File: config.mk
export PLATFORM = asap7
export DESIGN_NAME = axi_uram_ctrl
export DESIGN_NICKNAME = d
export VERILOG_FILES = /design/src/rtl/axi_uram_pkg.sv /design/src/rtl/axi_uram_rbuf.sv /design/src/rtl/axi_uram_ctrl.sv
export SDC_FILE = /design/constraint.sdc
export NUM_CORES = 1
export LEC_CHECK = 0
export BUFFER_PORTS_ARGS = -buffer_cell BUFx4_ASAP7_75t_R
export CAP_MARGIN = 10
export CORE_MARGIN = 1.5
export CORE_UTILIZATION = 47
export CORNER = BC
export DETAILED_ROUTE_END_ITERATION = 7
export PLACE_DENSITY = 0.79
export SLEW_MARGIN = 20
export SYNTH_ARGS = -nofsm -noshare
export SYNTH_HDL_FRONTEND = slang
export SYNTH_SLANG_ARGS = --single-unit
File: constraint.sdc
# times in ps, capacitances in fF
create_clock -name aclk -period 640 [get_ports aclk]
set_input_delay 32 -clock aclk [delete_from_list [all_inputs] [get_ports aclk]]
set_output_delay 32 -clock aclk [all_outputs]
set_load 1 [all_outputs]
File: src/rtl/axi_uram_pkg.sv
// axi_uram_pkg -- shared types and constants for the axi_uram controller.
//   wstate_e   : write-channel FSM states (IDLE -> DATA -> RESP)
//   rstate_e   : read-channel FSM states (IDLE -> BURST)
//   RBUF_DEPTH : depth of the read-data output FIFO
//   credit_ok  : read-issue credit check shared by the read path
package axi_uram_pkg;

  localparam int RBUF_DEPTH = 2;

  typedef enum logic [1:0] {
    W_IDLE = 2'd0,
    W_DATA = 2'd1,
    W_RESP = 2'd2
  } wstate_e;

  typedef enum logic {
    R_IDLE  = 1'b0,
    R_BURST = 1'b1
  } rstate_e;

  // A RAM read may be issued only if the slot it will occupy is guaranteed
  // to exist when its data returns: reads in flight plus entries still held
  // after this cycle's pop must stay below the FIFO depth.
  function automatic logic credit_ok(input logic       inflight,
                                     input logic [1:0] count,
                                     input logic       pop);
    logic [2:0] used;
    used = {2'b00, inflight} + {1'b0, count} - {2'b00, pop};
    return (used < 3'(RBUF_DEPTH));
  endfunction

endpackage

File: src/rtl/axi_uram_rbuf.sv
// axi_uram_rbuf -- 2-entry output FIFO for read beats.
//   clk, rst : clock, asynchronous active-high reset
//   push/din : write one entry (ignored when full)
//   pop      : remove the head entry (ignored when empty)
//   dout     : head entry (zero after reset)
//   count    : number of valid entries (0..2)
module axi_uram_rbuf
  import axi_uram_pkg::*;
#(
  parameter int WIDTH = 129
) (
  input  logic             clk,
  input  logic             rst,
  input  logic             push,
  input  logic [WIDTH-1:0] din,
  input  logic             pop,
  output logic [WIDTH-1:0] dout,
  output logic [1:0]       count
);

  logic [WIDTH-1:0] mem_r [RBUF_DEPTH];
  logic             wr_ptr_r;
  logic             rd_ptr_r;
  logic [1:0]       count_r;
  logic             push_s;
  logic             pop_s;

  assign push_s = push & (count_r != 2'(RBUF_DEPTH));
  assign pop_s  = pop & (count_r != 2'd0);
  assign dout   = mem_r[rd_ptr_r];
  assign count  = count_r;

  // Storage, pointers and occupancy count.
  always_ff @(posedge clk or posedge rst) begin
    if (rst) begin
      for (int i = 0; i < RBUF_DEPTH; i++) begin
        mem_r[i] <= '0;
      end
      wr_ptr_r <= 1'b0;
      rd_ptr_r <= 1'b0;
      count_r  <= 2'd0;
    end else begin
      if (push_s) begin
        mem_r[wr_ptr_r] <= din;
        wr_ptr_r        <= ~wr_ptr_r;
      end
      if (pop_s) begin
        rd_ptr_r <= ~rd_ptr_r;
      end
      case ({push_s, pop_s})
        2'b10:   count_r <= count_r + 2'd1;
        2'b01:   count_r <= count_r - 2'd1;
        default: count_r <= count_r;
      endcase
    end
  end

endmodule

File: src/rtl/axi_uram_ctrl.sv
// axi_uram_ctrl -- AXI4 slave front end for a dual-port on-chip RAM.
//   Writes use RAM port A (addra/dina/wea), reads use port B (addrb/doutb),
//   so one write burst and one read burst can progress concurrently.
//   aclk/arst           : clock, asynchronous active-high reset
//   aw*/w*/b*           : AXI write address, data and response channels
//   ar*/r*              : AXI read address and data channels
//   addra/dina/wea      : RAM port A write interface
//   addrb/doutb         : RAM port B read interface (1-cycle read latency)
// Every burst is treated as INCR with one full word per beat; word
// addresses wrap modulo the RAM depth.
module axi_uram_ctrl
  import axi_uram_pkg::*;
#(
  parameter  int DATA_WIDTH = 128,
  parameter  int ADDR_WIDTH = 12,
  parameter  int ID_WIDTH   = 8,
  localparam int BYTES      = DATA_WIDTH / 8,
  localparam int BYTE_BITS  = $clog2(BYTES)
) (
  input  logic                            aclk,
  input  logic                            arst,
  input  logic [ID_WIDTH-1:0]             awid,
  input  logic [ADDR_WIDTH+BYTE_BITS-1:0] awaddr,
  input  logic [7:0]                      awlen,
  input  logic                            awvalid,
  output logic                            awready,
  input  logic [DATA_WIDTH-1:0]           wdata,
  input  logic [BYTES-1:0]                wstrb,
  input  logic                            wlast,
  input  logic                            wvalid,
  output logic                            wready,
  output logic [ID_WIDTH-1:0]             bid,
  output logic                            bvalid,
  input  logic                            bready,
  input  logic [ID_WIDTH-1:0]             arid,
  input  logic [ADDR_WIDTH+BYTE_BITS-1:0] araddr,
  input  logic [7:0]                      arlen,
  input  logic                            arvalid,
  output logic                            arready,
  output logic [ID_WIDTH-1:0]             rid,
  output logic [DATA_WIDTH-1:0]           rdata,
  output logic                            rlast,
  output logic                            rvalid,
  input  logic                            rready,
  output logic [ADDR_WIDTH-1:0]           addra,
  output logic [DATA_WIDTH-1:0]           dina,
  output logic [BYTES-1:0]                wea,
  output logic [ADDR_WIDTH-1:0]           addrb,
  input  logic [DATA_WIDTH-1:0]           doutb
);

  localparam logic [ADDR_WIDTH-1:0] ADDR_ONE = {{(ADDR_WIDTH-1){1'b0}}, 1'b1};

  // ---------------------------------------------------------------- write
  wstate_e               wstate_r;
  wstate_e               wstate_s;
  logic [ID_WIDTH-1:0]   bid_r;
  logic [ADDR_WIDTH-1:0] waddr_r;
  logic                  aw_hs_s;
  logic                  w_hs_s;

  assign awready = (wstate_r == W_IDLE);
  assign wready  = (wstate_r == W_DATA);
  assign bvalid  = (wstate_r == W_RESP);
  assign aw_hs_s = awvalid & awready;
  assign w_hs_s  = wvalid & wready;
  assign bid     = bid_r;
  assign addra   = waddr_r;
  assign dina    = wdata;
  // The RAM write happens in the same cycle as the W handshake.
  assign wea     = w_hs_s ? wstrb : {BYTES{1'b0}};

  // Write FSM next-state logic.
  always_comb begin
    wstate_s = wstate_r;
    case (wstate_r)
      W_IDLE: begin
        if (aw_hs_s) wstate_s = W_DATA;
        else         wstate_s = W_IDLE;
      end
      W_DATA: begin
        if (w_hs_s && wlast) wstate_s = W_RESP;
        else                 wstate_s = W_DATA;
      end
      W_RESP: begin
        if (bready) wstate_s = W_IDLE;
        else        wstate_s = W_RESP;
      end
      default: wstate_s = W_IDLE;
    endcase
  end

  // Write FSM state, response ID and port A word address.
  always_ff @(posedge aclk or posedge arst) begin
    if (arst) begin
      wstate_r <= W_IDLE;
      bid_r    <= '0;
      waddr_r  <= '0;
    end else begin
      wstate_r <= wstate_s;
      if (aw_hs_s) begin
        bid_r   <= awid;
        waddr_r <= awaddr[ADDR_WIDTH+BYTE_BITS-1:BYTE_BITS];
      end else if (w_hs_s) begin
        waddr_r <= waddr_r + ADDR_ONE;
      end
    end
  end

  // ----------------------------------------------------------------- read
  rstate_e               rstate_r;
  rstate_e               rstate_s;
  logic [ID_WIDTH-1:0]   rid_r;
  logic [ADDR_WIDTH-1:0] raddr_r;
  logic [8:0]            issue_left_r;   // RAM reads still to be issued
  logic                  pend_r;         // a RAM read returns data this cycle
  logic                  pend_last_r;    // ... and it is the final beat
  logic                  ar_hs_s;
  logic                  issue_s;
  logic                  pop_s;
  logic [1:0]            fifo_count_s;
  logic [DATA_WIDTH:0]   fifo_dout_s;

  assign arready = (rstate_r == R_IDLE);
  assign ar_hs_s = arvalid & arready;
  assign rvalid  = (fifo_count_s != 2'd0);
  assign pop_s   = rvalid & rready;
  assign rdata   = fifo_dout_s[DATA_WIDTH-1:0];
  assign rlast   = rvalid & fifo_dout_s[DATA_WIDTH];
  assign rid     = rid_r;
  assign addrb   = raddr_r;

  // Read issue decision: one RAM read per cycle while credit allows.
  always_comb begin
    issue_s = 1'b0;
    if ((rstate_r == R_BURST) && (issue_left_r != 9'd0) &&
        credit_ok(pend_r, fifo_count_s, pop_s)) begin
      issue_s = 1'b1;
    end else begin
      issue_s = 1'b0;
    end
  end

  // Read FSM next-state logic; the burst ends when its last beat leaves.
  always_comb begin
    rstate_s = rstate_r;
    case (rstate_r)
      R_IDLE: begin
        if (ar_hs_s) rstate_s = R_BURST;
        else         rstate_s = R_IDLE;
      end
      R_BURST: begin
        if (pop_s && rlast) rstate_s = R_IDLE;
        else                rstate_s = R_BURST;
      end
      default: rstate_s = R_IDLE;
    endcase
  end

  // Read FSM state, burst bookkeeping and the RAM-latency pipeline stage.
  always_ff @(posedge aclk or posedge arst) begin
    if (arst) begin
      rstate_r     <= R_IDLE;
      rid_r        <= '0;
      raddr_r      <= '0;
      issue_left_r <= 9'd0;
      pend_r       <= 1'b0;
      pend_last_r  <= 1'b0;
    end else begin
      rstate_r    <= rstate_s;
      pend_r      <= issue_s;
      pend_last_r <= issue_s & (issue_left_r == 9'd1);
      if (ar_hs_s) begin
        rid_r        <= arid;
        raddr_r      <= araddr[ADDR_WIDTH+BYTE_BITS-1:BYTE_BITS];
        issue_left_r <= {1'b0, arlen} + 9'd1;
      end else if (issue_s) begin
        raddr_r      <= raddr_r + ADDR_ONE;
        issue_left_r <= issue_left_r - 9'd1;
      end
    end
  end

  // Returned RAM words queue here with their last-beat flag.
  axi_uram_rbuf #(
    .WIDTH(DATA_WIDTH + 1)
  ) u_rbuf (
    .clk  (aclk),
    .rst  (arst),
    .push (pend_r),
    .din  ({pend_last_r, doutb}),
    .pop  (pop_s),
    .dout (fifo_dout_s),
    .count(fifo_count_s)
  );

endmodule
==> flow_summary.ini, run 1 <==
[floorplan]
core_sq_um = 509
initial_utilization_pct = 47.9
die_w_um = 25.8
die_h_um = 25.8
fp.dieArea_sq_um = 665
ios = 662
rows = 83

[synthesis]
yosysUniqueCellTypes = 34
syn_area_per_cell_sq_um = 0.138
synth_cells = 1765
ys_seq_area_share_pct = 49.1
yosys_warnings = 1
ys_ff_latch = 316
netlist_area_sq_um = 244

[placed_design]
port_buffers = 389
hpwl_mm = 4.04
dpl_cell_area_sq_um = 287
place_ws_ps = 338
dp_cells = 2414
place_congestion = 0.578

[layout]
multiInputGateArea_sq_um = 99.0
nFillCells = 2324
fin_cells = 2783
syn_to_final_growth_pct = 30.8
nets = 2950
final_core_util_pct = 62.7
drive_above_1_share_pct = 48.4
ff_latch_area_sq_um = 120
antenna_cells = 0
finalInstanceArea_sq_um = 319

[route]
finalWirelength_mm = 5.83
drt_iter0_drc = 382
drc = 0
first_pass_iters = 4
vias = 18500
ant_nets = 0
avgViaCountPerCell = 6.66
wl_per_cell_um = 2.09

[timing]
tns_ps = 0
maxSlewViolCount = 0
tightest_slew_ps = 246
setup_ws_ps = 272
fin_crit_ps = 368
skew_ps = 6.21
setup_viol = 0
rsz0062_at_grt = false
slew-limit-headroom_pct = 23.0
hold_viol_final = 0
holdWs_ps = 4.21
fin_crit_sh_pct = 57.5
max_freq_ghz = 2.72

[critical_path]
crit_path_end_kind = flip-flop
crit_type = reg -> reg
crit_fanout = 112
start_kind = flip-flop
required_ps = 689
cp_data_arrival_time_ps = 417

[status]
status = finished clean

[clock_tree]
h-tree-depth = 1
clk_latency_ps = 68
root_buffer = BUFx8
postCtsSetupBuffers = 0
cts_buffers = 18
cts_tree = done
cts_buffer_depth = 3
cts.clk_slew.worst_paths_ps = 16
clkSinkCount = 316

[grt]
grt_pass1_vias = 17300
grt_max_degree = 126
grt_pass1_wl_mm = 9.15
grt_overflow_total = 0
grt_usage_pct = 10.2

[pwr]
fin_total_pwr_mw = 4.97
pwr-share-seq_pct = 33.2
ir_drop_uv = 7620
sw_frac_of_total_pct = 34.8
netSwitchingPower_mw = 1.73
comb_power_share_pct = 55.3
p_leak_nw = 172
p_int_mw = 3.24
p_clk_share_pct = 11.5
power_density_mw_per_mm2 = 15600

[hold_path]
hold_class = in -> reg

[flow_run]
cap_violations = 0
==> layer usage <==
layer  wire (um)  part of all wire (%)  global-route usage, %
M5           291                   5.0                   2.72
M2          1950                    33                   22.7
M7             0                     0                      0
M6            48                  0.82                  0.961
M3          2590                    44                   19.1
M4           948                    16                   5.54
==> path summary, 6_finish.rpt <==
path / end / slack [ps] / start / cells after the start
hold reg to reg: u_rbuf.mem_r[20] / 48 / u_rbuf.mem_r[20] / 2
setup / recovery: u_rbuf.mem_r[8] / 272 / u_rbuf.count[1] / 6
hold / removal: addra[7] / 4 / awaddr[11] / 4
setup reg to reg: u_rbuf.mem_r[8] / 272 / u_rbuf.count[1] / 6
max in group asynchronous: pend_r / 482 / arst / 6
min in group asynchronous: u_rbuf.mem_r[125] / 7 / arst / 4
==> kinds of logic (layout without fill, tap and decap cells) <==
family | Yosys count | count (layout) | share of synthesized area (%)
XOR/XNOR | 18 | 18 | 1.19
buffers and inverters | 426 | 963 | 10.5
AND/OR/NAND/NOR | 530 | 530 | 19.2
flip-flops | 316 | 316 | 49.1
AO/OA/AOI/OAI | 474 | 474 | 20.1
other | 1 | 316 | 0.0179
==> state kept, by name (all words and copies together) (netlist names), 2 cells and up <==
name / flops
addrb: 12
rid: 8
u_rbuf.mem_r: 258
addra: 12
u_rbuf.count: 2
wstate_r: 2
bid: 8
issue_left_r: 9
==> power by group through the flow <==
stage	registers, mW	logic (mW)	clock network, mW
2_1_floorplan	1.65	2.01	0
3_3_place_gp	1.65	2.65	0
3_5_place_dp	1.66	2.67	0
4_1_cts	1.65	2.73	0.577
5_1_grt	1.67	2.87	0.597
6_report	1.65	2.75	0.569
==> synth_stat cells <==
cell type | instances | area share, %
DFFASRHQNx1 | 316 | 49
OA22x2 | 1 | 0.060
OR4x1 | 5 | 0.21
OAI21x1 | 2 | 0.096
AND3x1 | 23 | 0.82
AND4x1 | 6 | 0.25
NAND2x1 | 398 | 14
OA21x2 | 406 | 17
OR3x1 | 19 | 0.68
INVx2 | 2 | 0.048
AND2x2 | 32 | 1.1
AO31x2 | 2 | 0.19
NOR2x1 | 10 | 0.36
AOI211x1 | 2 | 0.14
AO21x1 | 33 | 1.2
BUFx2 | 226 | 6.7
AND4x2 | 1 | 0.048
OR2x2 | 27 | 0.97
AO221x1 | 4 | 0.24
BUFx3 | 6 | 0.22
INVx1 | 192 | 3.4
OA211x2 | 6 | 0.29
OR5x1 | 7 | 0.33
AND3x4 | 1 | 0.084
TIEHIx1 | 1 | 0.018
XNOR2x1 | 2 | 0.14
AOI21x1 | 2 | 0.096
AOI22x1 | 2 | 0.12
XOR2x2 | 5 | 0.33
AO22x1 | 2 | 0.11
XNOR2x2 | 11 | 0.72
AO21x2 | 1 | 0.042
AO32x1 | 11 | 0.53
AND3x2 | 1 | 0.042
==> cell usage in the layout, fill, tap and decap left out, drive strengths merged, types with 10 or more instances in the layout <==
cell       Yosys  final
OR3           19     19
DFFASRHQN    316    316
NOR2          10     10
INV          194    200
XNOR2         13     13
BUF          232    763
AND3          25     25
TIEHI          1    316
NAND2        398    398
AO21          34     34
AO32          11     11
OA21         406    406
OR2           27     27
AND2          32     32
==> final cells by class <==
class | count | share of cell area [%]
well taps | 166 | 1.52
repair buffers | 738 | 20.7
inverters | 194 | 2.68
multi-input cells | 1022 | 31.0
clock inverters | 6 | 0.155
clock buffers | 25 | 2.14
flip-flops and latches | 316 | 37.5
tie cells | 316 | 4.33
==> worst max-delay path, stage by stage (launching register included) <==
cell	delay, ps
DFFASRHQNx1	58
INVx1	15
AO21x1	26
OR2x6	48
BUFx6f	55
NAND2x1	28
OA21x2	19
==> timing repair <==
action	CTS	global route
endpoints found under the hold margin	351	0
hold buffers	337	0
gates resized for setup	0	0
(Power assumes the default switching activity.)
==> run 2: changes to the inputs <==
--- a/config.mk
+++ b/config.mk
@@ -8,10 +8,10 @@
 export BUFFER_PORTS_ARGS = -buffer_cell BUFx4_ASAP7_75t_R
 export CAP_MARGIN = 10
 export CORE_MARGIN = 1.5
-export CORE_UTILIZATION = 47
+export CORE_UTILIZATION = 52
 export CORNER = BC
 export DETAILED_ROUTE_END_ITERATION = 7
-export PLACE_DENSITY = 0.79
+export PLACE_DENSITY = 0.82
 export SLEW_MARGIN = 20
 export SYNTH_ARGS = -nofsm -noshare
 export SYNTH_HDL_FRONTEND = slang
==> constraint.sdc (replaced) <==
# times in ps, capacitances in fF
create_clock -name aclk -period 350 [get_ports aclk]
set_input_delay 17.5 -clock aclk [delete_from_list [all_inputs] [get_ports aclk]]
set_output_delay 17.5 -clock aclk [all_outputs]
set_load 1 [all_outputs]
==> run 2 against run 1 <==
  * The run now ends with negative setup slack unresolved
  * Count of clock-buffer cells in the layout grew 3
  * Clock power grew 78%
  * Combinational power grew 110%
  * Sequential power grew 84%
  * Wire length grew 16%
  * Design area grew 7.7%
  * Critical path depth shrank 3
==> flow_summary.ini, run 2 (synthesis results as in run 1) <==
[placed_design]
hpwl_mm = 4.13
dpl_cell_area_sq_um = 289
port_buffers = 389
place_congestion = 0.569

[critical_path]
crit_path_end_kind = output port
required_ps = 333
crit_type = reg -> out
crit_slowest_cell = OA211x2
crit_chain = BUFx24 > OA211x2 > BUFx4
critical-path-max-stage-delay_ps = 68
start_kind = flip-flop
cp_data_arrival_time_ps = 337
crit_fanout = 103

[pwr]
ir_drop_uv = 15700
fin_total_pwr_mw = 9.70
power_density_mw_per_mm2 = 28200
p_leak_nw = 189

[clock_tree]
h-tree-depth = 1
clk_latency_ps = 68
root_buffer = BUFx8
cts_buffer_depth = 3
cts.clk_slew.worst_paths_ps = 18
ctsHoldBuffers = 494
clkSinkCount = 316
cts_buffers = 17
cts_resized = 0
postCtsSetupBuffers = 0
cts_tree = done

[floorplan]
ios = 662
initial_utilization_pct = 52.9
die_h_um = 24.7
rows = 79
die_w_um = 24.7
fp.dieArea_sq_um = 608
core_sq_um = 462

[timing]
fin_crit_ps = 354
setup_ws_ps = -4.07
slew-limit-headroom_pct = 12.8
rsz0062_at_grt = false
tightest_slew_ps = 279
skew_ps = 7.71
setup_viol = 1
hold_viol_final = 0
max_freq_ghz = 2.82
maxSlewViolCount = 0
fin_crit_sh_pct = 101

[layout]
finalInstanceArea_sq_um = 344
final_core_util_pct = 74.5
ff_latch_area_sq_um = 120
nets = 3284
antenna_cells = 0
largest_reg_flops = 258
largest-register = u_rbuf.mem_r
syn_to_final_growth_pct = 40.9
drive_above_1_share_pct = 54.2
multiInputGateArea_sq_um = 99.0
nFillCells = 1657
mostFrequentLayoutCells = BUFx2 (655), OA21x2 (406), NAND2x1 (398)
layout_commonest_cell = BUFx2

[grt]
grt.busiest_layer = M2
grt_pass1_vias = 18800
grt_pass1_wl_mm = 9.93
grt_util_m3_pct = 24.8
grt_overflow_total = 0
grt_usage_pct = 12.2
grt_max_degree = 120
use_m2_pct = 25.3
grt_util_m4_pct = 5.38

[route]
avgViaCountPerCell = 6.70
wl_per_cell_um = 2.18
vias = 20800
finalWirelength_mm = 6.79
first_pass_iters = 4
drt_iter0_drc = 433
ant_nets = 0
drc = 0

[hold_path]
hold_class = in -> reg

[status]
status = finished with violations
violations = negative setup slack

[flow_run]
cap_violations = 0
run 2: changes by cell type in the layout (fill, tap and decap cells not counted):
cell	delta
BUFx12	-1
BUFx16f	-2
BUFx2	+317
BUFx24	+1
BUFx3	+16
BUFx6f	+2
BUFx8	+5
INVx3	-3
INVx4	-2
INVx5	-1
INVx6	+1
run 2: cell type report:
type / instances / area share (%)
tie cells: 316 / 4.02
repair buffers: 1073 / 26.5
inverters: 194 / 2.50
multi-input cells: 1022 / 28.8
clock buffers: 28 / 2.01
well taps: 158 / 1.34
flip-flops and latches: 316 / 34.8
clock inverters: 1 / 0.0212
run 2: path summary, 6_finish.rpt:
kind | from | to | slack, ps | cells past startpoint
setup / recovery | u_rbuf.rd_ptr_r | rlast | -4 | 3
hold / removal | araddr[9] | addrb[5] | 3 | 4
setup reg to reg | u_rbuf.rd_ptr_r | rstate_r | 43 | 5
hold reg to reg | pend_last_r | u_rbuf.mem_r[128] | 45 | 2
max in group asynchronous | arst | u_rbuf.mem_r[110] | 198 | 8
min in group asynchronous | arst | u_rbuf.count[0] | 10 | 6
run 2: where the power goes:
group	internal (mW)	switching, mW
sequential	2.45	0.580
clock	0.547	0.463
combinational	3.32	2.34
total	6.31	3.39
run 2: layer usage:
metal / up-vias / wire length [um]
M7: - / 6
M6: 10 / 72
M5: 98 / 333
M4: 447 / 1080
M3: 1714 / 3350
M2: 11100 / 1950
M1: 7514 / -
run 2: worst max-delay path: cells and delay by family, from the launching register on:
kind | cells | cell delay (ps)
DFF | 1 | 61
buffers and inverters | 2 | 54
AOI/OAI and AO/OA | 1 | 68
run 2: through the flow:
stage	setup TNS, ps	setup WS [ps]	cells	hold slack (ps)
2_1_floorplan	0	34.2	2080	19.5
3_3_place_gp	0	109	2425	35.0
3_5_place_dp	0	105	2425	35.0
4_1_cts	0	58.6	2948	-28.7
5_1_grt	0	23.8	3108	-0.673
6_report	-4.07	-4.07	3108	2.89
==> run 3: changes to the inputs <==
--- a/config.mk
+++ b/config.mk
@@ -12,6 +12,7 @@
 export CORNER = BC
 export DETAILED_ROUTE_END_ITERATION = 7
 export PLACE_DENSITY = 0.82
+export SKIP_CTS_REPAIR_TIMING = 1
 export SLEW_MARGIN = 20
 export SYNTH_ARGS = -nofsm -noshare
 export SYNTH_HDL_FRONTEND = slang
==> run 3 against run 2 <==
  * The run ends with negative hold slack unresolved
  * Maximum frequency grew 4.6%
  * Flip-flop and latch count did not move
  * Sequential share of layout area up 1.3 points
  * Wire length is 6.8% lower
  * Count of clock-buffer cells in the layout is the same
  * Total power decreased by 1.8%
  * Critical path depth unchanged
  * Via count shrank 5.9%
  * Cell count shrank 5.2%
  * Non-clock buffer count down 162
  * Largest cell class unchanged
  * Highest routed layer unchanged
==> flow_summary.ini, run 3 (synthesis results as in run 1) <==
[status]
status = finished with violations
violations = negative hold slack

[route]
wl_per_cell_um = 2.15
drc = 0
vias = 19600
m4_length_um = 989
top_layer_used = M7
first_pass_iters = 4
drt_iter0_drc = 352
m2_length_mm = 1.91
avgViaCountPerCell = 6.65
wl_m3_mm = 3.00
ant_nets = 0
finalWirelength_mm = 6.32

[critical_path]
r2r_end = u_rbuf.mem_r[155]
crit_type = reg -> out
regToRegSetupSlack_ps = 63
cp_data_arrival_time_ps = 321
ff2ff_path_depth = 7
start_kind = flip-flop
crit_fanout = 103
crit_path_end_kind = output port
timing.rr.start = u_rbuf.count[1]
required_ps = 333

[clock_tree]
h-tree-depth = 1
cts_buffer_depth = 3
clkSinkCount = 316
cts_buffers = 17
clk_latency_ps = 65
root_buffer = BUFx8
cts.clk_slew.worst_paths_ps = 14
cts_tree = done

[timing]
rsz0062_at_grt = false
holdWs_ps = -27.3
setup_viol = 0
fin_crit_ps = 338
max_freq_ghz = 2.95
slew-limit-headroom_pct = 4.23
tns_ps = 0
skew_ps = 6.27
hold_viol_final = 74
fin_crit_sh_pct = 96.7
maxSlewViolCount = 0
tightest_slew_ps = 306

[hold_path]
min_to = u_rbuf.mem_r[205]
hold_class = in -> reg
min_from = doutb[76]
holdPathStages = 2

[floorplan]
core_sq_um = 462
fp.dieArea_sq_um = 608
ios = 662
die_h_um = 24.7
die_w_um = 24.7
rows = 79
initial_utilization_pct = 52.9

[pwr]
power_density_mw_per_mm2 = 28700
p_leak_nw = 182
ir_drop_uv = 15600

[layout]
largest_reg_flops = 258
nets = 3122
syn_to_final_growth_pct = 35.9
antenna_cells = 0
mostFrequentLayoutCells = BUFx2 (494), OA21x2 (406), NAND2x1 (398)
ff_latch_area_sq_um = 120
drive_above_1_share_pct = 51.5
layout_commonest_cell = BUFx2
multiInputGateArea_sq_um = 99.0
nFillCells = 1816
fin_cells = 2946
largest-register = u_rbuf.mem_r

[grt]
grt_usage_pct = 10.6
grt_pass1_vias = 15700
grt_overflow_total = 0
grt_pass1_wl_mm = 8.59
grt_max_degree = 120

[placed_design]
place_congestion = 0.569
dp_cells = 2425
hpwl_mm = 4.13
port_buffers = 389

[flow_run]
cap_violations = 0
-- run 3: cell types whose count changed in the layout (fill, tap and decap cells not counted) --
cell	change
BUFx2	-161
BUFx16f	-1
-- run 3: critical path, stage by stage (launching register included) --
cell         delay [ps]
DFFASRHQNx1          61
BUFx24               33
OA211x2              64
BUFx4                22
-- run 3: layout make-up --
type	instances	area share, %
sequential	316	36.1
multi-input combinational	1022	29.8
timing repair buffer	911	23.8
tie	316	4.16
inverter	194	2.59
clock buffer	28	2.08
tap	158	1.39
clock inverter	1	0.0220
-- run 3: metal layers --
layer	track usage, %	vias to the layer above
M7	0.0824	-
M6	1.34	14
M5	3.57	102
M4	6.36	432
M3	19.6	1497
M2	22.5	10400
M1	-	7190
-- run 3: worst max path at each step --
stage | startpoint | endpoint | slack (ps) | depth (start not counted)
global route | u_rbuf.rd_ptr_r | rlast | 18 | 3
detailed placement | u_rbuf.count[1] | u_rbuf.mem_r[151] | 105 | 6
CTS | wstate_r[0] | wea[8] | 59 | 5
global placement | u_rbuf.count[1] | u_rbuf.mem_r[151] | 109 | 6
floorplan | arst | addra[0] | 34 | 1
finish | u_rbuf.rd_ptr_r | rlast | 12 | 3
-- run 3: through the flow --
stage / hold slack [ps] / power, mW / setup slack [ps] / area (sq um) / util, %
global placement: 35.0 / 7.88 / 109 / 289 / 62.6
detailed placement: 35.0 / 7.95 / 105 / 289 / 62.6
floorplan: 19.5 / 6.67 / 34.2 / 258 / -
CTS: -35.2 / 8.96 / 58.6 / 296 / 64.1
global route: -30.1 / 9.83 / 18.0 / 332 / 71.9
finish: -27.3 / 9.53 / 11.6 / 332 / 71.9
-- run 3: where the power goes --
| group | switching [mW] | total, mW | internal (mW) |
|---|---|---|---|
| clock network | 0.460 | 1.01 | 0.547 |
| logic | 2.28 | 5.50 | 3.22 |
| registers | 0.573 | 3.02 | 2.45 |
